**config.mk**
```make
export PLATFORM = ihp-sg13g2
export DESIGN_NAME = alarm_supervisor_flat
export DESIGN_NICKNAME = d
export VERILOG_FILES = /design/src/rtl/alarm_supervisor_if.sv /design/src/rtl/alarm_supervisor.sv /design/src/flat_wrapper.sv
export SDC_FILE = /design/constraint.sdc
export NUM_CORES = 1
export LEC_CHECK = 0
export ABC_AREA = 1
export BUFFER_PORTS_ARGS = -buffer_cell sg13g2_buf_2
export CAP_MARGIN = 5
export CELL_PAD_IN_SITES_DETAIL_PLACEMENT = 0
export CELL_PAD_IN_SITES_GLOBAL_PLACEMENT = 1
export CORE_MARGIN = 24
export CORE_UTILIZATION = 42
export DETAILED_ROUTE_END_ITERATION = 12
export PLACE_DENSITY = 0.88
export SYNTH_ARGS = -nofsm -noshare
export SYNTH_HDL_FRONTEND = slang
export SYNTH_SLANG_ARGS = --single-unit
```
**constraint.sdc**
```tcl
create_clock -name Clock -period 1.5 [get_ports Clock]
set_input_delay 0.3 -clock Clock [delete_from_list [all_inputs] [get_ports Clock]]
set_output_delay 0.3 -clock Clock [all_outputs]
set_load 0.02 [all_outputs]
```
**src/rtl/alarm_supervisor_if.sv**
```systemverilog
// alarm_supervisor_if
//   UART byte-side bundle between the alarm supervisor and the UART
//   receiver/transmitter pair.
//
//   Signals:
//     cmd_arr   receiver -> supervisor  one-cycle strobe, cmd_data valid
//     cmd_data  receiver -> supervisor  received command byte
//     tx_ready  transmitter -> sup.     transmitter idle, may accept a byte
//     tx_send   supervisor -> tx        one-cycle start pulse
//     tx_data   supervisor -> tx        byte to send, stable until tx_finish
//     tx_finish transmitter -> sup.     one-cycle byte-done strobe
//
//   Handshake: a byte is handed over on the single cycle where tx_send=1,
//   which the supervisor only raises while tx_ready=1. tx_data is valid on
//   that cycle and stays unchanged until the matching tx_finish pulse; the
//   next byte is not offered before that pulse. tx_finish with no byte
//   outstanding has no effect.
//
//   Modports: slave = supervisor side, master = UART side.
interface alarm_supervisor_if;
  logic       cmd_arr;
  logic [7:0] cmd_data;
  logic       tx_ready;
  logic       tx_send;
  logic       tx_finish;
  logic [7:0] tx_data;

  modport slave (
    input  cmd_arr, cmd_data, tx_ready, tx_finish,
    output tx_send, tx_data
  );

  modport master (
    output cmd_arr, cmd_data, tx_ready, tx_finish,
    input  tx_send, tx_data
  );
endinterface

```
**src/rtl/alarm_supervisor.sv**
```systemverilog
// alarm_supervisor
//   N-channel threshold supervisor. On each sample tick every channel is
//   compared with its threshold; HOLD consecutive exceeding ticks while
//   armed trip the channel and raise a sticky alarm that sounds the buzzer.
//   Arm/disarm bytes arrive over the UART receive strobe, and every accepted
//   tick launches a status/sample frame over the UART byte handshake.
//
//   Optional feature (macro ALARM_REARM_EN): while armed and alarmed,
//   REARM_TICKS consecutive ticks with all debounce counters at zero clear
//   the alarm and trip flags. Without the macro the alarm is sticky until a
//   command or reset, and REARM_TICKS does not exist.
//
//   Ports:
//     Clock, Reset   clock, synchronous active-low reset
//     tick           one-cycle sample strobe
//     sample, thresh NCH*DW, channel i at [i*DW +: DW], unsigned
//     dir            per channel: 1 exceed on sample>thresh, 0 on sample<thresh
//     uart           alarm_supervisor_if.slave (command rx + byte tx)
//     armed, alarm   system armed / sticky alarm
//     trip_mask      sticky per-channel trip flags
//     buzz_n         buzzer drive, active low
//     fsm_state      frame FSM state (IDLE=0, LOAD=1, WAIT_RDY=2, WAIT_FIN=3)
module alarm_supervisor #(
  parameter int         NCH        = 4,
  parameter int         DW         = 16,
  parameter int         HOLD       = 3,
  parameter logic [7:0] CMD_ARM    = 8'h88,
  parameter logic [7:0] CMD_DISARM = 8'h99,
  parameter logic [7:0] HDR        = 8'h55
`ifdef ALARM_REARM_EN
  , parameter int       REARM_TICKS = 25
`endif
) (
  input  logic                Clock,
  input  logic                Reset,
  input  logic                tick,
  input  logic [NCH*DW-1:0]   sample,
  input  logic [NCH*DW-1:0]   thresh,
  input  logic [NCH-1:0]      dir,
  alarm_supervisor_if.slave   uart,
  output logic                armed,
  output logic                alarm,
  output logic [NCH-1:0]      trip_mask,
  output logic                buzz_n,
  output logic [1:0]          fsm_state
);

  localparam int         L     = 3 + NCH * DW / 8;
  localparam int         FW    = 8 * L;
  localparam int         IW    = $clog2(L);
  localparam logic [7:0] HOLD8 = 8'(HOLD);

  localparam logic [1:0] IDLE     = 2'd0;
  localparam logic [1:0] LOAD     = 2'd1;
  localparam logic [1:0] WAIT_RDY = 2'd2;
  localparam logic [1:0] WAIT_FIN = 2'd3;

  logic [7:0]     cnt     [NCH];
  logic [7:0]     cnt_nxt [NCH];
  logic [NCH-1:0] exceed, hit;
  logic           is_arm, is_dis;
  logic           armed_nxt, alarm_nxt;
  logic [NCH-1:0] trip_nxt;

  logic [1:0]     state;
  logic [IW-1:0]  idx;
  logic [FW-1:0]  frame_q, frame_w;
  logic [7:0]     trip_byte;
  logic           tx_send_q;
  logic [7:0]     tx_data_q;

`ifdef ALARM_REARM_EN
  localparam int QW = $clog2(REARM_TICKS + 1);
  logic [QW-1:0] quiet, quiet_nxt;
  logic          any_nz;
`endif

  assign uart.tx_send = tx_send_q;
  assign uart.tx_data = tx_data_q;
  assign fsm_state    = state;

  // Debounce, trip and command handling. A command in the same cycle as a
  // trip takes priority: no trip is recorded, and ARM also zeroes counters.
  always_comb begin
    is_arm    = uart.cmd_arr && (uart.cmd_data == CMD_ARM);
    is_dis    = uart.cmd_arr && (uart.cmd_data == CMD_DISARM);
    armed_nxt = armed;
    alarm_nxt = alarm;
    trip_nxt  = trip_mask;
    for (int i = 0; i < NCH; i++) begin
      exceed[i]  = dir[i] ? (sample[i*DW +: DW] > thresh[i*DW +: DW])
                          : (sample[i*DW +: DW] < thresh[i*DW +: DW]);
      cnt_nxt[i] = cnt[i];
      hit[i]     = 1'b0;
      if (tick) begin
        cnt_nxt[i] = exceed[i] ? ((cnt[i] >= HOLD8) ? HOLD8 : cnt[i] + 8'd1)
                               : 8'd0;
        hit[i]     = (cnt_nxt[i] == HOLD8);
      end
    end
    if (is_arm) begin
      armed_nxt = 1'b1;
      alarm_nxt = 1'b0;
      trip_nxt  = '0;
      for (int i = 0; i < NCH; i++) cnt_nxt[i] = 8'd0;
    end else if (is_dis) begin
      armed_nxt = 1'b0;
      alarm_nxt = 1'b0;
      trip_nxt  = '0;
    end else if (armed) begin
      trip_nxt = trip_mask | hit;
      if (|hit) alarm_nxt = 1'b1;
    end
`ifdef ALARM_REARM_EN
    any_nz = 1'b0;
    for (int i = 0; i < NCH; i++) if (cnt_nxt[i] != 8'd0) any_nz = 1'b1;
    quiet_nxt = quiet;
    if (is_arm || is_dis || !(armed && alarm)) begin
      quiet_nxt = '0;
    end else if (tick) begin
      if (any_nz) begin
        quiet_nxt = '0;
      end else if (quiet == QW'(REARM_TICKS - 1)) begin
        quiet_nxt = '0;
        alarm_nxt = 1'b0;
        trip_nxt  = '0;
      end else begin
        quiet_nxt = quiet + QW'(1);
      end
    end
`endif
  end

  // Frame image, MSB byte transmitted first: header, flags, trip mask,
  // then channel 0..NCH-1 samples each MSB byte first.
  always_comb begin
    trip_byte             = '0;
    trip_byte[NCH-1:0]    = trip_mask;
    frame_w               = '0;
    frame_w[FW-1  -: 8]   = HDR;
    frame_w[FW-9  -: 8]   = {armed, alarm, 6'b0};
    frame_w[FW-17 -: 8]   = trip_byte;
    for (int i = 0; i < NCH; i++)
      frame_w[(NCH-1-i)*DW +: DW] = sample[i*DW +: DW];
  end

  always_ff @(posedge Clock) begin
    if (!Reset) begin
      armed     <= 1'b0;
      alarm     <= 1'b0;
      trip_mask <= '0;
      buzz_n    <= 1'b1;
      for (int i = 0; i < NCH; i++) cnt[i] <= 8'd0;
`ifdef ALARM_REARM_EN
      quiet     <= '0;
`endif
    end else begin
      armed     <= armed_nxt;
      alarm     <= alarm_nxt;
      trip_mask <= trip_nxt;
      buzz_n    <= ~alarm_nxt;
      for (int i = 0; i < NCH; i++) cnt[i] <= cnt_nxt[i];
`ifdef ALARM_REARM_EN
      quiet     <= quiet_nxt;
`endif
    end
  end

  // Frame FSM. Ticks outside IDLE are not reported. The snapshot is a
  // shift register; the top byte is the next one to send.
  always_ff @(posedge Clock) begin
    if (!Reset) begin
      state     <= IDLE;
      idx       <= '0;
      frame_q   <= '0;
      tx_send_q <= 1'b0;
      tx_data_q <= 8'd0;
    end else begin
      tx_send_q <= 1'b0;
      case (state)
        IDLE: if (tick) state <= LOAD;
        LOAD: begin
          frame_q <= frame_w;
          idx     <= '0;
          state   <= WAIT_RDY;
        end
        WAIT_RDY: if (uart.tx_ready) begin
          tx_send_q <= 1'b1;
          tx_data_q <= frame_q[FW-1 -: 8];
          frame_q   <= frame_q << 8;
          state     <= WAIT_FIN;
        end
        WAIT_FIN: if (uart.tx_finish) begin
          if (idx == IW'(L - 1)) begin
            state <= IDLE;
          end else begin
            idx   <= idx + IW'(1);
            state <= WAIT_RDY;
          end
        end
        default: state <= IDLE;
      endcase
    end
  end

endmodule

```
**src/flat_wrapper.sv**
```systemverilog
// flat-port wrapper written by rule: the top's interface ports become plain ports
module alarm_supervisor_flat 
#(
  parameter int         NCH        = 4,
  parameter int         DW         = 16,
  parameter int         HOLD       = 3,
  parameter logic [7:0] CMD_ARM    = 8'h88,
  parameter logic [7:0] CMD_DISARM = 8'h99,
  parameter logic [7:0] HDR        = 8'h55

)
  (Clock, Reset, tick, sample, thresh, dir, armed, alarm, trip_mask, buzz_n, fsm_state, uart_cmd_arr, uart_cmd_data, uart_tx_ready, uart_tx_finish, uart_tx_send, uart_tx_data);
  alarm_supervisor_if uart_i ();
  input  logic Clock;
  input  logic Reset;
  input  logic tick;
  input  logic [NCH*DW-1:0] sample;
  input  logic [NCH*DW-1:0] thresh;
  input  logic [NCH-1:0] dir;
  output logic armed;
  output logic alarm;
  output logic [NCH-1:0] trip_mask;
  output logic buzz_n;
  output logic [1:0] fsm_state;
  input wire logic [$bits(uart_i.cmd_arr)-1:0] uart_cmd_arr;
  input wire logic [$bits(uart_i.cmd_data)-1:0] uart_cmd_data;
  input wire logic [$bits(uart_i.tx_ready)-1:0] uart_tx_ready;
  input wire logic [$bits(uart_i.tx_finish)-1:0] uart_tx_finish;
  output wire logic [$bits(uart_i.tx_send)-1:0] uart_tx_send;
  output wire logic [$bits(uart_i.tx_data)-1:0] uart_tx_data;
  assign uart_i.cmd_arr = uart_cmd_arr;
  assign uart_i.cmd_data = uart_cmd_data;
  assign uart_i.tx_ready = uart_tx_ready;
  assign uart_i.tx_finish = uart_tx_finish;
  assign uart_tx_send = uart_i.tx_send;
  assign uart_tx_data = uart_i.tx_data;
  alarm_supervisor #(.NCH(NCH), .DW(DW), .HOLD(HOLD), .CMD_ARM(CMD_ARM), .CMD_DISARM(CMD_DISARM), .HDR(HDR)) u_core (.Clock(Clock), .Reset(Reset), .tick(tick), .sample(sample), .thresh(thresh), .dir(dir), .uart(uart_i), .armed(armed), .alarm(alarm), .trip_mask(trip_mask), .buzz_n(buzz_n), .fsm_state(fsm_state));
endmodule
```
**ihp-sg13g2_excerpts/config.mk**
```make
# Some lines of ihp-sg13g2/config.mk
# A value set with ?= is a default, which the design's own settings replace.
export DONT_USE_CELLS += \
sg13g2_lgcp_1 \
sg13g2_sighold \
sg13g2_slgcp_1 \
sg13g2_dfrbp_2
export CORE_MARGIN ?= 17.5
export PLACE_DENSITY ?= 0.65
export MIN_ROUTING_LAYER    ?= Metal2
export MAX_ROUTING_LAYER    ?= Metal5
```
**ihp-sg13g2_excerpts/tech.lef**
```lef
# Some lines of ihp-sg13g2/lef/sg13g2_tech.lef
LAYER Metal1
  TYPE ROUTING ;
  DIRECTION HORIZONTAL ;
  PITCH 0.42 ;
  WIDTH 0.16 ;
END Metal1
LAYER Metal2
  TYPE ROUTING ;
  DIRECTION VERTICAL ;
  PITCH 0.48 ;
  WIDTH 0.20 ;
END Metal2
LAYER Metal3
  TYPE ROUTING ;
  DIRECTION HORIZONTAL ;
  PITCH 0.42 ;
  WIDTH 0.20 ;
END Metal3
LAYER Metal4
  TYPE ROUTING ;
  DIRECTION VERTICAL ;
  PITCH 0.48 ;
  WIDTH 0.20 ;
END Metal4
LAYER Metal5
  TYPE ROUTING ;
  DIRECTION HORIZONTAL ;
  PITCH 0.42 ;
  WIDTH 0.20 ;
END Metal5
# Some lines of ihp-sg13g2/lef/sg13g2_stdcell.lef
SITE CoreSite
  CLASS CORE ;
  SIZE 0.48 BY 3.78 ;
END CoreSite
```
**ihp-sg13g2_excerpts/setRC.tcl**
```tcl
# Some lines of ihp-sg13g2/setRC.tcl
# Resistance in kohm and capacitance in pF, per um of wire. Final timing uses extracted values instead.
set_layer_rc -layer Metal2 -resistance 2.53519E-03 -capacitance 1.69121E-04
set_layer_rc -layer Metal3 -resistance 1.54329E-03 -capacitance 1.82832E-04
set_layer_rc -layer Metal4 -resistance 6.31424E-04 -capacitance 1.66454E-04
set_layer_rc -layer Metal5 -resistance 6.84051E-04 -capacitance 8.57431E-05
set_wire_rc -signal -resistance 2.07259E-03 -capacitance 1.73072E-04
set_wire_rc -clock -resistance 2.48603E-03 -capacitance 1.44812E-04
```
**ihp-sg13g2_excerpts/cells.lib**
```liberty
/* An excerpt, not the whole library; the values are those that the flow read. It holds, for a
   selection of cell families, the type with the most instances after synthesis of the first run.
   Some cells of the worst setup path after synthesis of the first run are included. Some of that
   path's arcs have their delay table, with only the index points near the path's slews and loads.
   The other tables are samples, cut to their first index points. Other cells, attributes and tables
   are omitted. */
/* ihp-sg13g2/lib/sg13g2_stdcell_typ_1p20V_25C.lib */
library (sg13g2_stdcell_typ_1p20V_25C) {
  delay_model : table_lookup;
  capacitive_load_unit (1,pf);
  leakage_power_unit : "1pW";
  time_unit : "1ns";
  voltage_unit : "1V";
  nom_temperature : 25;
  nom_voltage : 1.2;
  operating_conditions (sg13g2_stdcell_typ_1p20V_25C) {
    process : 1;
    temperature : 25;
    voltage : 1.2;
  }
  lu_table_template (TIMING_DELAY_7x7ds1) {
    variable_1 : input_net_transition;
    variable_2 : total_output_net_capacitance;
  }
  power_lut_template (passive_POWER_7x1ds1) {
    variable_1 : input_transition_time;
  }
  cell (sg13g2_a21oi_1) {
    area : 9.072;
    cell_leakage_power : 114.477;
    pin (Y) {
      direction : "output";
      function : "!((A1*A2)+B1)";
      timing () {
        related_pin : "A1";
        timing_sense : negative_unate;
        timing_type : combinational;
        cell_rise (TIMING_DELAY_7x7ds1) {
          index_1 ("0.0966, 0.174");
          index_2 ("0.001, 0.0234");
          values ( \
            "0.0726478, 0.211162", \
            "0.0867366, 0.238452" \
          );
        }
      }
    }
    pin (A1) {
      direction : "input";
      capacitance : 0.00301392;
    }
    pin (A2) {
      direction : "input";
      capacitance : 0.00304949;
    }
    pin (B1) {
      direction : "input";
      capacitance : 0.00287829;
    }
  }
  cell (sg13g2_dfrbpq_1) {
    area : 48.9888;
    cell_leakage_power : 510.516;
    pin (Q) {
      direction : "output";
      function : "IQ";
    }
    pin (CLK) {
      direction : "input";
      capacitance : 0.00276968;
      internal_power () {
        rise_power (passive_POWER_7x1ds1) {
          index_1 ("0.0186, 0.0966, 0.174");
          values ( \
            "0.0110468, 0.0106605, 0.0106869" \
          );
        }
      }
    }
    pin (D) {
      direction : "input";
      capacitance : 0.00141962;
    }
    pin (RESET_B) {
      direction : "input";
      capacitance : 0.00508666;
    }
    ff (IQ,IQN) {
      clear : "RESET_B'";
      clocked_on : "CLK";
      next_state : "D";
    }
  }
  cell (sg13g2_inv_1) {
    area : 5.4432;
    cell_leakage_power : 63.0032;
    pin (Y) {
      direction : "output";
      function : "!(A)";
    }
    pin (A) {
      direction : "input";
      capacitance : 0.00286745;
    }
  }
  cell (sg13g2_nand2_2) {
    area : 10.8864;
    pin (Y) {
      direction : "output";
      function : "!(A*B)";
      timing () {
        related_pin : "A";
        timing_sense : negative_unate;
        timing_type : combinational;
        cell_fall (TIMING_DELAY_7x7ds1) {
          index_1 ("0.0186, 0.0966, 0.174");
          index_2 ("0.001, 0.0468, 0.078");
          values ( \
            "0.027759, 0.128487, 0.194985", \
            "0.0486642, 0.169885, 0.237191", \
            "0.0604594, 0.205843, 0.277278" \
          );
        }
      }
    }
    pin (A) {
      direction : "input";
      capacitance : 0.00559162;
    }
    pin (B) {
      direction : "input";
      capacitance : 0.00571313;
    }
  }
  cell (sg13g2_nor2b_1) {
    area : 9.072;
    pin (Y) {
      direction : "output";
      function : "!(A+!B_N)";
      timing () {
        related_pin : "B_N";
        timing_sense : positive_unate;
        timing_type : combinational;
        cell_fall (TIMING_DELAY_7x7ds1) {
          index_1 ("0.0186, 0.0966");
          index_2 ("0.001, 0.0234");
          values ( \
            "0.0589287, 0.112919", \
            "0.0923238, 0.147495" \
          );
        }
      }
    }
    pin (A) {
      direction : "input";
      capacitance : 0.00292348;
    }
    pin (B_N) {
      direction : "input";
      capacitance : 0.00226593;
    }
  }
  cell (sg13g2_nor4_2) {
    area : 21.7728;
    pin (Y) {
      direction : "output";
      function : "!(A+B+C+D)";
      timing () {
        related_pin : "B";
        timing_sense : negative_unate;
        timing_type : combinational;
        cell_rise (TIMING_DELAY_7x7ds1) {
          index_1 ("0.0186, 0.0966");
          index_2 ("0.001, 0.0468");
          values ( \
            "0.106402, 0.381209", \
            "0.131772, 0.407908" \
          );
        }
      }
    }
    pin (A) {
      direction : "input";
      capacitance : 0.00575888;
    }
    pin (B) {
      direction : "input";
      capacitance : 0.00571716;
    }
    pin (C) {
      direction : "input";
      capacitance : 0.00567206;
    }
    pin (D) {
      direction : "input";
      capacitance : 0.00553397;
    }
  }
  cell (sg13g2_o21ai_1) {
    area : 9.072;
    cell_leakage_power : 126.64;
    pin (Y) {
      direction : "output";
      function : "!((A1+A2)*B1)";
    }
    pin (A1) {
      direction : "input";
      capacitance : 0.00337155;
    }
    pin (A2) {
      direction : "input";
      capacitance : 0.0033406;
    }
    pin (B1) {
      direction : "input";
      capacitance : 0.00320963;
    }
  }
}
```
==> Yosys cells after proc, flatten, opt, wreduce, memory -nomap -nowiden <==
Memories as Yosys holds them, arrays and structs flattened.
Cells that the tools add are included.
{ "word_totals": {"output_inout_bits": 18, "mem_count": 1, "inputBits": 146, "ram_bits": 32, "ff_bits": 110, "elab_cells": 105} }
{ "op_classes": {"n_mux": 44, "add_sub_neg": 5, "n_reduce_logical": 13, "bitwise": 7, "n_eq_ne": 14, "order_cmp": 12} }
{ "memory_table": {"columns": ["name", "words", "word_bits", "read_ports", "rd_ports_with_merged_regs", "write_ports", "line", "rtl"], "rows": [
  ["u_core.cnt", 4, 8, 4, 0, 4, "alarm_supervisor.sv:58", "logic [7:0] cnt [NCH];"]
]} }
{ "ops": {"columns": ["cell", "count"], "rows": [
  ["88-bit one-hot mux with 2 select lines", 1],
  ["8-bit 2-to-1 mux", 16],
  ["88-bit 2-to-1 mux", 1],
  ["16-bit greater-than comparator", 4],
  ["16-bit less-than comparator", 4],
  ["8-bit by 1-bit adder with 8-bit output (second input constant)", 4],
  ["8-bit by 2-bit == test with 1-bit output (second input constant)", 4],
  ["8-bit by 2-bit >= comparator with 1-bit output (second input constant)", 4],
  ["32-bit 2-to-1 mux", 1],
  ["1-bit 2-to-1 mux", 17],
  ["8-bit == test (second input constant)", 2],
  ["2-bit 2-to-1 mux", 4],
  ["4-bit 2-to-1 mux", 2],
  ["2-bit inequality test (second input constant)", 4],
  ["2-bit one-hot mux with 4 select lines", 1],
  ["4-bit one-hot mux with 2 select lines", 1],
  ["2-bit AND reduction", 3],
  ["3-bit AND reduction", 2],
  ["2-bit nonzero test", 3],
  ["4-bit by 1-bit adder with 4-bit output (second input constant)", 1],
  ["2-bit == test (second input constant)", 2],
  ["4-bit == test (second input constant)", 1],
  ["1-bit bitwise OR", 4],
  ["4-bit bitwise OR", 1],
  ["other kinds (6)", 8]
]} }

==> Depth between registers and ports, before layout <==
Gate-level depths: netlist of the first run.
An unclocked memory read counts as a cell.
{ "logic_depth": {"word_depth": 12, "depth_mapped": 19, "mapped_depth_nobuf": 19} }

==> Least setup slack after synthesis of the first run <==
No wires, ideal clock.
{ "synth_path": {"kind": "input to register", "startpoint": "in sample[20]", "endpoint": "reg u_core.alarm", "arrival_ns": 1.155, "cell_stages": 14, "setup_ns": 0.127, "required_ns": 1.373, "path_slack_ns": 0.218, "n_path_buf": 0, "path_cell_list": "nor2b_1 -> nor4_2 -> nand2_2 -> nand2_2 -> nand2_2 -> nand2_1 -> nand2_2 -> nand2_2 -> nand2_2 -> nand2_1 -> nand2_2 -> nand2_2 -> nand3_1 -> a21oi_1"} }
{ "synth_via": {"elab_chain_len": 10, "word_cells_on_any_way": 11, "classes_between": "2 x order compare; 1 x eq/ne; 7 x mux; 1 x reduce/logical"} }
{ "synth_rtl": {"columns": ["item", "line", "rtl"], "rows": [
  ["start, declared", "flat_wrapper.sv:17", "input logic [NCH*DW-1:0] sample;"],
  ["16-bit less-than comparator or 16-bit greater-than comparator (tied branches)", "alarm_supervisor.sv:92, alarm_supervisor.sv:91", null],
  ["1-bit 2-to-1 mux (*)", "alarm_supervisor.sv:91", "exceed[i] = dir[i] ? (sample[i*DW +: DW] > thresh[i*DW +: DW])"],
  ["8-bit 2-to-1 mux (*)", "alarm_supervisor.sv:96", "cnt_nxt[i] = exceed[i] ? ((cnt[i] >= HOLD8) ? HOLD8 : cnt[i] + 8'd1)"],
  ["8-bit by 2-bit == test with 1-bit output (*)", "alarm_supervisor.sv:98", "hit[i] = (cnt_nxt[i] == HOLD8);"],
  ["1-bit 2-to-1 mux (*)", "alarm_supervisor.sv:95", "if (tick) begin"],
  ["4-bit OR reduction (*)", "alarm_supervisor.sv:112", "if (|hit) alarm_nxt = 1'b1;"],
  ["1-bit 2-to-1 mux (*)", "alarm_supervisor.sv:112", null],
  ["1-bit 2-to-1 mux (*)", "alarm_supervisor.sv:110", "end else if (armed) begin"],
  ["1-bit 2-to-1 mux (*)", "alarm_supervisor.sv:106", "end else if (is_dis) begin"],
  ["1-bit 2-to-1 mux (*)", "alarm_supervisor.sv:101", "if (is_arm) begin"],
  ["end signal, assigned", "alarm_supervisor.sv:159", "alarm <= alarm_nxt;"],
  ["end, declared", "alarm_supervisor.sv:42", "output logic alarm,"]
]} }
Mark *: on every way between the ends. The rest lies on a longest branch, timed or not.
A chain may end at the register's enable or synchronous reset.

==> Worst setup path after layout of the first run <==
{ "layout_path": {"startpoint": "reg u_core.state[0] (netlist: u_core.fsm_state[0])", "endpoint": "reg u_core.frame_q[16]"} }
{ "layout_via": {"elab_chain_len": 3, "word_cells_on_any_way": 6, "classes_between": "3 x eq/ne; 1 x mux; 2 x reduce/logical"} }
{ "layout_rtl": {"columns": ["item", "line", "rtl"], "rows": [
  ["start, declared", "alarm_supervisor.sv:65", "logic [1:0] state;"],
  ["start signal, assigned", "alarm_supervisor.sv:173", "state <= IDLE;"],
  ["start signal, assigned", "alarm_supervisor.sv:181", "IDLE: if (tick) state <= LOAD;"],
  ["start signal, assigned", "alarm_supervisor.sv:185", "state <= WAIT_RDY;"],
  ["2-bit == test or 2-bit by 1-bit == test with 1-bit output (tied branches)", "alarm_supervisor.sv:180", "case (state)"],
  ["2-bit inequality test (no line) or 2-bit nonzero test (tied branches)", null, null],
  ["2-bit AND reduction (no line)", null, null],
  ["end signal, assigned", "alarm_supervisor.sv:183", "frame_q <= frame_w;"],
  ["end signal, assigned", "alarm_supervisor.sv:190", "frame_q <= frame_q << 8;"],
  ["end, declared", "alarm_supervisor.sv:67", "logic [FW-1:0] frame_q, frame_w;"]
]} }
Several ways; a longest one is shown, not always the timed one.

==> Cells and area after synthesis of the first run, for the excerpt's cell types <==
{ "synth_cells_by_type": {"columns": ["cell", "count", "area_um2"], "rows": [
  ["a21oi_1", 164, 1487.8],
  ["dfrbpq_1", 118, 5780.7],
  ["inv_1", 111, 604.2],
  ["o21ai_1", 107, 970.7],
  ["nor2b_1", 55, 499.0],
  ["nand2_2", 17, 185.1],
  ["nor4_2", 3, 65.3],
  ["other types (27)", 365, 3303.1],
  ["total", 940, 12895.8]
]} }

==> Cell delays on the worst setup path before layout of the first run <==
No wires, ideal clock.
{ "synth_path_start": {"kind": "input to register", "port_arrival_ns": 0.3000} }
{ "synth_arcs": {"columns": ["cell", "arc", "edges", "input_slew_ns", "load_cap_pF", "arc_delay_ns"], "rows": [
  ["nor2b_1", "B_N -> Y", "fall -> fall", 0.0000, 0.0088, 0.0696],
  ["nor4_2", "B -> Y", "fall -> rise", 0.0404, 0.0088, 0.1607],
  ["nand2_2", "B -> Y", "rise -> fall", 0.1366, 0.0055, 0.0763],
  ["nand2_2", "A -> Y", "fall -> rise", 0.0420, 0.0057, 0.0335],
  ["nand2_2", "A -> Y", "rise -> fall", 0.0335, 0.0028, 0.0360],
  ["nand2_1", "A -> Y", "fall -> rise", 0.0244, 0.0057, 0.0380],
  ["nand2_2", "A -> Y", "rise -> fall", 0.0440, 0.0055, 0.0451],
  ["nand2_2", "A -> Y", "fall -> rise", 0.0337, 0.0057, 0.0313],
  ["nand2_2", "A -> Y", "rise -> fall", 0.0328, 0.0057, 0.0423],
  ["nand2_1", "A -> Y", "fall -> rise", 0.0322, 0.0057, 0.0406],
  ["nand2_2", "A -> Y", "rise -> fall", 0.0488, 0.0055, 0.0465],
  ["nand2_2", "A -> Y", "fall -> rise", 0.0346, 0.0088, 0.0364],
  ["nand3_1", "A -> Y", "rise -> fall", 0.0424, 0.0116, 0.1177],
  ["a21oi_1", "A1 -> Y", "fall -> rise", 0.1273, 0.0014, 0.0809]
]} }
{ "synth_path_end": {"arrival_ns": 1.1549, "required_ns": 1.3732, "path_slack_ns": 0.2183} }

==> metrics, run 1 <==
VDD IR-drop max=10900 µV; post-route antenna net violation count=0; Switching Share=a little over a fifth; DIE WIDTH=223 µm; clock slew at reported path FFs=about 0.020 ns; #FFs+latches synth=118; P&R area growth vs syn=31.6%; largest net degree at the start of global routing=17; DR top layer=Metal4; nets@finish=roughly 1400; crit path launch=u_core.fsm_state[0]; Syn Inst Count=940; max_cap viols=0; commonest non-fill, non-tap cell in the layout=buf_2; sw power=about 2.4 mW; crit end category=flop; Port-buffer cells=approximately 160; first-pass GRT wire length=around 46000 µm; layout cell share with drive strength beyond 1=21.3%; internal power=between 8 and 9 mW; Final Hold Viols=0; Synth cell types=34; Slew Viols, Final=0; Final WS setup=0.174 ns; # fillers=around 1700; DR DRC count=0; RSZ-0062 raised after global routing=no; main flop type after synthesis=dfrbpq_1; Arrival @ worst endpoint=around 1.6 ns; htree depth=5; failing checks=max-fanout violations; Synth Area per Inst=13.7 µm²; Bufs on Longest Clock Path=3; total clock sinks=around 120; vias=about 6900; Critical Path Fanout Max=8; vias in the first global route=roughly 7200; most frequent cells in the layout=175 x buf_2, 164 x a21oi_1, 121 x inv_1, 118 x dfrbpq_1, 118 x tiehi; Worst Path Class, Setup=reg2reg; period utilisation layout=between 80 and 90%; clock skew=a little under 0.003 ns; Hold WC Path Type=in2reg; antenna violations before repair=0; final hold slack=~0.15 ns; GR Util All Layers=under 10%; Worst Path Required=roughly 1.7 ns; final instance area=roughly 0.017 mm²; Rows=45; die area=0.0498 mm²; Core Area=0.0298 mm²; n_diodes=0; pre-CTS setup slack=-0.0321 ns; Startpoint Class=flop; Yosys warnings=1; gpl congestion=around 0.54; final HPWL from detailed placement=between 20000 and 25000 µm; number of DRC markers in iteration 0=293; max-fanout violation count=1; status=complete, but fails checks; combinational power share=between 10% and 20%; I/O pins=between 150 and 200; Metal2 WL=15500 µm; Seq pwr share=a little under half; CTS Buf Count=49; final setup fails=0; fmax=754 MHz; PwrDens=651 mW/mm²; Initial Util=roughly 43%; Routed WL=roughly 29000 µm; Tapcells=0; Mapped Area=0.0129 mm²; FF-to-FF Start=u_core.fsm_state[0]; routed wl Metal4=between 500 and 600 µm; CTS Root Cell=buf_8; vias per cell=roughly 5.2; CTS tree=done; Worst-Margin Slew=around 0.22 ns; Leak=898 nW; Register Area=just under 0.006 mm²; Slew headroom=91.4%; routed length on Metal3=roughly 13000 µm; total grt overflow=0; multi-input logic area=roughly 0.0059 mm²; clock share of power=40.2%; Die Height=223 µm; DR pass1 iterations=4; Hold Startpoint=sample[53]; Tot Pwr=11.0 mW; placed cell area=approximately 0.015 mm²; hold buffer count at cts=0; Final min period=approximately 1.3 ns; worst-skew pair later-pin latency=approximately 0.36 ns; register area share after synthesis=44.8%; DR WL/cell=about 22 µm
## flip-flops by register name (all words and copies together) (netlist names), 2 cells and up
register,count
u_core.frame_q,88
u_core.cnt,8
u_core.uart.tx_data,8
u_core.idx,4
u_core.trip_mask,4
u_core.fsm_state,2
## routing by layer
layer   GRT usage (%)  up-vias
Metal2           18.5     2962
Metal3           13.2       81
Metal5              0        -
Metal1              -     3824
Metal4              0        0
## power by group through the flow
stage	clock, mW	sequential [mW]	combinational (mW)
after floorplan	0	5.04	1.04
after global placement	0	5.09	1.51
after detailed placement	0	5.10	1.53
after CTS	4.46	5.07	1.54
after global routing	4.63	5.10	1.74
final	4.44	5.06	1.55
## metrics by stage
step	std cells	utilization (%)	TNS, ns
after global routing	1311	56.9	0
after floorplan	1057	-	0
after detailed placement	1252	51.7	-0.103
final	1311	56.9	0
after global placement	1252	51.7	0
after CTS	1311	56.9	0
## final timing paths
| path | depth (start not counted) | end | slack, ns |
|---|---|---|---|
| setup / recovery | 8 | u_core.frame_q[16] | 0.17 |
| hold / removal | 3 | u_core.frame_q[5] | 0.15 |
| setup reg to reg | 8 | u_core.frame_q[16] | 0.17 |
| hold reg to reg | 2 | u_core.frame_q[71] | 0.30 |
## what timing repair did
item,in CTS,in global routing
gates resized for setup,0,2
setup buffers,0,0
setup endpoints to repair,0,7
## synthesized netlist by cell type (all sizes together), types with 4 or more instances
cell,n,area [µm²]
nor2,98,740
nor4,5,87.1
a21oi,165,1500
o21ai,107,971
dfrbpq,118,5780
buf,48,475
a21o,8,102
nand3,24,218
nand2b,28,265
inv,125,724
xor2,5,72.6
nor3,31,310
nor2b,57,524
nand2,74,599
a22oi,24,260
nand4,11,120
and3,4,50.8
## cell families (layout without fill, tap and decap cells)
| group | count (synthesis) | count (layout) | share of synthesized area [%] |
|---|---|---|---|
| AO/OA/AOI/OAI | 305 | 305 | 22.1 |
| XOR/XNOR | 7 | 7 | 0.788 |
| buffers and inverters | 173 | 427 | 9.30 |
| flip-flops | 118 | 118 | 44.8 |
| other | 1 | 118 | 0.0563 |
| AND/OR/NAND/NOR | 336 | 336 | 22.9 |
## worst max-delay path, cell delays in order, from the launching register on
cell	delay [ns]
dfrbpq_1	0.23
nor2_2	0.10
buf_2	0.15
buf_2	0.15
buf_1	0.14
buf_1	0.18
nor2b_1	0.07
a21oi_1	0.11
a21oi_1	0.08
## final cells by class
cell class	count	area share, %
Sequential cell	118	34.1
Multi-Input combinational cell	648	34.8
Inverter	125	4.27
Clock inverter	10	0.321
Clock buffer	49	8.87
Tie cell	118	5.05
Timing Repair Buffer	243	12.6
Power figures use the tool's default switching activity.
==> run 2: changes to the inputs <==
==> constraint.sdc (replaced) <==
create_clock -name Clock -period 1.5 [get_ports Clock]
set_input_delay 0.15 -clock Clock [delete_from_list [all_inputs] [get_ports Clock]]
set_output_delay 0.15 -clock Clock [all_outputs]
set_load 0.02 [all_outputs]
==> metrics, run 2 (same netlist as run 1, synthesis figures left out) <==
status=complete, but fails checks; failing checks=max-fanout violations; period utilisation layout=90.2% (+1.8 points); gpl congestion=0.537 (about the same); largest reg by FF count=u_core.frame_q; worst-skew pair later-pin latency=0.36 ns (about the same); GR Util All Layers=7.84% (+0.048 points); Final min period=1.35 ns (+0.0272 ns); Initial Util=43.3% (unchanged); most frequent cells in the layout=175 x buf_2, 164 x a21oi_1, 121 x inv_1, 118 x dfrbpq_1, 118 x tiehi; Rows=45 (unchanged); Critical Path Fanout Max=7 (-1); crit end category=flop; FF-to-FF Start=u_core.fsm_state[1]; largest net degree at the start of global routing=17 (unchanged); final setup fails=0 (unchanged); PwrDens=650 mW/mm² (-0.16%); P&R area growth vs syn=32.3%; Die Height=223 µm (unchanged); layout cell share with drive strength beyond 1=21.4% (+0.12 points); Startpoint Class=flop; DR pass1 iterations=4 (unchanged); # fillers=1709 (+1.4%); crit path launch=u_core.fsm_state[1]; Worst-Margin Slew=0.208 ns (-0.00914 ns); final HPWL from detailed placement=24100 µm (-0.89%); internal power=8.70 mW (+0.35%); CTS Buf Count=49 (unchanged); Bufs on Longest Clock Path=3 (unchanged); clock share of power=40.1% (about the same); post-route antenna net violation count=0 (unchanged); total clock sinks=118 (unchanged); Final TNS setup=0 ns (unchanged); Metal2 WL=15700 µm (+1.3%); nets@finish=1451 (+0.14%); Port-buffer cells=163 (unchanged); die area=0.0498 mm² (unchanged); vias per cell=5.21 (-0.62%); CP bufs+invs=6 (+2); sw power=2.40 mW (+0.67%); Worst Path Class, Setup=reg2reg; crit-path cells=inv_1 > nor2_2 > inv_2 > nor2_2 > inv_4 > nand2_1 > buf_8 > buf_4 > buf_1 > o21ai_1 > a21oi_1; commonest non-fill, non-tap cell in the layout=buf_2; Finished Layout Cells=1313 (+0.15%); CTS Root Cell=buf_8; routed length on Metal3=13300 µm (-0.98%); Critical Path End=u_core.frame_q[44]; combinational power share=14.2% (+0.2 points); RSZ-0062 raised after global routing=no; htree depth=5 (unchanged); Tapcells=0 (unchanged); CTS tree=done; clock skew=0.00657 ns (+0.00368 ns); antenna violations before repair=0 (unchanged); n_diodes=0 (unchanged); WP depth=11 (+3); max-fanout violation count=1 (unchanged); vias=6835 (-0.47%); Slew headroom=91.7% (+0.36 points); final hold slack=0.0242 ns (-0.126 ns); Core Area=0.0298 mm² (unchanged); first-pass GRT wire length=46100 µm (+1.0%); clock slew at reported path FFs=0.02 ns (about the same); Final Hold Viols=0 (unchanged); VDD IR-drop max=13200 µV (+22%); routed wl Metal4=351 µm (-33%); FF-to-FF path depth=11 (+3); I/O pins=164 (unchanged); Slew Viols, Final=0 (unchanged); vias in the first global route=7242 (+0.22%); Inst Count DP=1247 (-0.40%); DR DRC count=0 (unchanged); Crit-path slowest cell=dfrbpq_1; CP most frequent cell=nor2_2; r2r setup slk=0.15 ns (-0.03 ns); final core utilization=57.3% (+0.33 points); fmax=739 MHz (-2.0%); DIE WIDTH=223 µm (unchanged); DR WL/cell=22.4 µm (-0.49%); hold depth=3 (unchanged); Hold WC Path Type=in2reg; Switching Share=21.6% (+0.054 points); max incr delay on CP=0.22 ns (about the same); max_cap viols=0 (unchanged); CP delay by family, top=buffers and inverters; Largest register FFs=88 (unchanged); number of DRC markers in iteration 0=302 (+3.1%); Routed WL=29400 µm (-0.34%); Seq pwr share=45.7% (about the same); total grt overflow=0 (unchanged); Leak=891 nW (-0.78%); Worst Path Required=1.73 ns (about the same); RR Endpoint=u_core.frame_q[44]; Arrival @ worst endpoint=1.58 ns (about the same)
## run 2: cell types whose count changed in the layout (fill, tap and decap cells not counted), sizes merged
cell / before / now
dlygate4sd3: 0 / 7
buf: 292 / 287
## run 2: what timing repair did
action,in CTS,in global routing
endpoints found under the setup margin,0,52
gates resized for setup,0,5
endpoints found under the hold margin,7,0
hold buffers,7,0
setup buffers,0,0
## run 2: power groups by stage
stage          combinational, mW  sequential [mW]  clock (mW)
2_1_floorplan               1.04             5.04           0
3_3_place_gp                1.52             5.09           0
3_5_place_dp                1.54             5.10           0
4_1_cts                     1.57             5.07        4.48
5_1_grt                     1.78             5.11        4.65
6_report                    1.58             5.07        4.44
## run 2: worst min-delay path by stage
stage	startpoint	to	slack [ns]
3_3_place_gp	u_core.frame_q[82]	u_core.frame_q[82]	0.28
3_5_place_dp	u_core.frame_q[85]	u_core.uart.tx_data[5]	0.29
5_1_grt	tick	u_core.cnt[1][0]	0.01
2_1_floorplan	u_core.frame_q[81]	u_core.uart.tx_data[1]	0.27
6_report	tick	u_core.cnt[1][0]	0.02
4_1_cts	tick	u_core.cnt[1][0]	0.005
## run 2: final cells by class
| cell class | instances | area, µm² | share of cell area (%) |
|---|---|---|---|
| multi-input combinational | 648 | 5910 | 34.7 |
| sequential | 118 | 5780 | 33.9 |
| timing repair buffer | 245 | 2230 | 13.1 |
| inverter | 125 | 724 | 4.24 |
| tie | 118 | 856 | 5.02 |
| clock inverter | 10 | 54.4 | 0.319 |
| clock buffer | 49 | 1500 | 8.81 |
## run 2: through the flow
step | setup slack (ns) | cell area [µm²] | total power, mW
floorplan | 0.275 | 13700 | 6.08
global placement | 0.132 | 15400 | 6.61
detailed placement | 0.0878 | 15400 | 6.65
CTS | 0.0811 | 17100 | 11.1
global route | 0.0102 | 17100 | 11.5
finish | 0.147 | 17100 | 11.1
## run 2: per-layer routing
layer,vias to the layer above,track usage (%),part of all wire (%)
Metal5,-,0,0
Metal2,2938,18.6,54
Metal4,0,0,1.2
Metal1,3835,-,-
Metal3,62,13.2,45
## run 2: tightest hold or removal path: cells and delay by family
family                 cells  cell delay [ns]
buffers and inverters      1             0.09
AND/OR/NAND/NOR            1             0.05
AO/OA/AOI/OAI              1             0.05
==> run 3: changes to the inputs <==
--- a/config.mk
+++ b/config.mk
@@ -8,7 +8,7 @@
 export ABC_AREA = 1
 export BUFFER_PORTS_ARGS = -buffer_cell sg13g2_buf_2
 export CAP_MARGIN = 5
-export CELL_PAD_IN_SITES_DETAIL_PLACEMENT = 0
+export CELL_PAD_IN_SITES_DETAIL_PLACEMENT = 1
 export CELL_PAD_IN_SITES_GLOBAL_PLACEMENT = 1
 export CORE_MARGIN = 24
 export CORE_UTILIZATION = 42
==> metrics, run 3 (same netlist as run 1, synthesis figures left out) <==
status=complete, but fails checks; I/O pins=164 (unchanged); Die Height=223 µm (unchanged); CTS tree=done; largest net degree at the start of global routing=17 (unchanged); max-fanout violation count=1 (unchanged); Port-buffer cells=163 (unchanged); final setup fails=0 (unchanged); GR Util All Layers=8.82% (+0.99 points); fmax=726 MHz (-1.8%); Slew headroom=91.4% (-0.27 points); nets@finish=1452 (+0.069%); Slew Viols, Final=0 (unchanged); layout cell share with drive strength beyond 1=21.8% (+0.44 points); Critical Path Fanout Max=7 (unchanged); commonest non-fill, non-tap cell in the layout=buf_2; Finished Layout Cells=1314 (+0.076%); Final Hold Viols=0 (unchanged); Tot Pwr=11.2 mW (+0.86%); P&R area growth vs syn=32.6%; period utilisation layout=91.9% (+1.6 points); die area=0.0498 mm² (unchanged); number of DRC markers in iteration 0=340 (+13%); CTS Root Cell=buf_8; total clock sinks=118 (unchanged); clock skew=0.0139 ns (+0.00736 ns); gpl congestion=0.537 (unchanged); Worst Path Class, Setup=reg2reg; DR WL/cell=25.7 µm (+15%); Hold WC Path Type=in2reg; Metal4 global-route usage=0.216% (+0.22 points); Bufs on Longest Clock Path=3 (unchanged); Metal3 usage in global routing=13.3% (+0.10 points); Final WS setup=0.122 ns (-0.0247 ns); Routed WL=33800 µm (+15%); crit end category=flop; total grt overflow=0 (unchanged); clock slew at reported path FFs=0.02 ns (about the same); failing checks=max-fanout violations; Inst Count DP=1247 (unchanged); Metal2 Usage GRT=22.8% (+4.1 points); vias in the first global route=7543 (+4.2%); hold depth=3 (unchanged); n_diodes=0 (unchanged); largest reg by FF count=u_core.frame_q; DR pass1 iterations=4 (unchanged); DIE WIDTH=223 µm (unchanged); FF-to-FF path depth=11 (unchanged); busiest grt layer=Metal2; Tapcells=0 (unchanged); post-route antenna net violation count=0 (unchanged); htree depth=5 (unchanged); CTS Buf Count=49 (unchanged); Worst-Margin Slew=0.215 ns (+0.00688 ns); Final min period=1.38 ns (+0.0247 ns); first-pass GRT wire length=51600 µm (+12%); PwrDens=654 mW/mm² (+0.67%); # fillers=2175 (+27%); Startpoint Class=flop; vias per cell=5.44 (+4.6%); DR DRC count=0 (unchanged); vias=7154 (+4.7%); max_cap viols=0 (unchanged); pre-CTS setup slack=0.0638 ns (-0.0240 ns); final HPWL from detailed placement=27000 µm (+12%); antenna violations before repair=0 (unchanged); Rows=45 (unchanged); worst-skew pair later-pin latency=0.37 ns (about the same); Core Area=0.0298 mm² (unchanged); VDD IR-drop max=20400 µV (+54%); Worst Path Required=1.74 ns (about the same); Initial Util=43.3% (unchanged); Leak=747 nW (-16%); most frequent cells in the layout=180 x buf_2, 164 x a21oi_1, 121 x inv_1, 118 x dfrbpq_1, 118 x tiehi; Largest register FFs=88 (unchanged); Post-CTS Setup Repair Bufs=0 (unchanged); Arrival @ worst endpoint=1.61 ns (+0.03 ns)
## run 3: cell count changes in the layout (fill, tap and decap cells not counted), sizes merged
cell | previous run | this run
dlygate4sd3 | 7 | 8
## run 3: worst paths after layout
path / start / end / slack [ns]
hold / removal: sample[50] / u_core.frame_q[2] / 0.02
setup reg to reg: u_core.fsm_state[1] / u_core.frame_q[38] / 0.12
hold reg to reg: u_core.frame_q[86] / u_core.frame_q[86] / 0.29
setup / recovery: u_core.fsm_state[1] / u_core.frame_q[38] / 0.12
## run 3: critical path: stages, from the launching register on
cell	delay [ns]
dfrbpq_1	0.22
inv_1	0.07
nor2_2	0.13
inv_2	0.06
nor2_2	0.09
inv_4	0.05
nand2_1	0.05
buf_8	0.10
buf_2	0.12
buf_1	0.14
o21ai_1	0.10
a21oi_1	0.10
## run 3: what timing repair did
action                     CTS  global route
hold endpoints to repair     7             1
setup endpoints to repair    0            50
resized for setup            0            12
hold buffers                 7             1
## run 3: metal layers
| metal | wire length (µm) | share of wire, % | vias to the layer above |
|---|---|---|---|
| Metal1 | - | - | 3849 |
| Metal2 | 19100 | 56 | 3206 |
| Metal4 | 644 | 1.9 | 0 |
| Metal5 | 0 | 0 | - |
| Metal3 | 14100 | 42 | 99 |
## run 3: layout make-up
cell class | count | area (µm²) | area share, %
inverters | 125 | 724 | 4.23
flip-flops and latches | 118 | 5780 | 33.8
clock buffers | 49 | 1500 | 8.80
repair buffers | 246 | 2260 | 13.2
tie cells | 118 | 856 | 5.01
multi-input cells | 648 | 5910 | 34.6
clock inverters | 10 | 54.4 | 0.318
## run 3: through the flow
| stage | setup TNS [ns] | utilization, % | cell area (µm²) | hold WS [ns] |
|---|---|---|---|---|
| 2_1_floorplan | 0 | - | 13700 | 0.269 |
| 3_3_place_gp | 0 | 51.6 | 15400 | 0.283 |
| 3_5_place_dp | 0 | 51.6 | 15400 | 0.285 |
| 4_1_cts | 0 | 57.2 | 17100 | 0.000115 |
| 5_1_grt | -0.00690 | 57.4 | 17100 | 0.00473 |
| 6_report | 0 | 57.4 | 17100 | 0.0162 |
## run 3: power breakdown
part           internal, mW  switching (mW)  total (mW)
Combinational         0.648            1.01        1.66
Clock                  3.17            1.27        4.45
Sequential             4.88           0.196        5.08
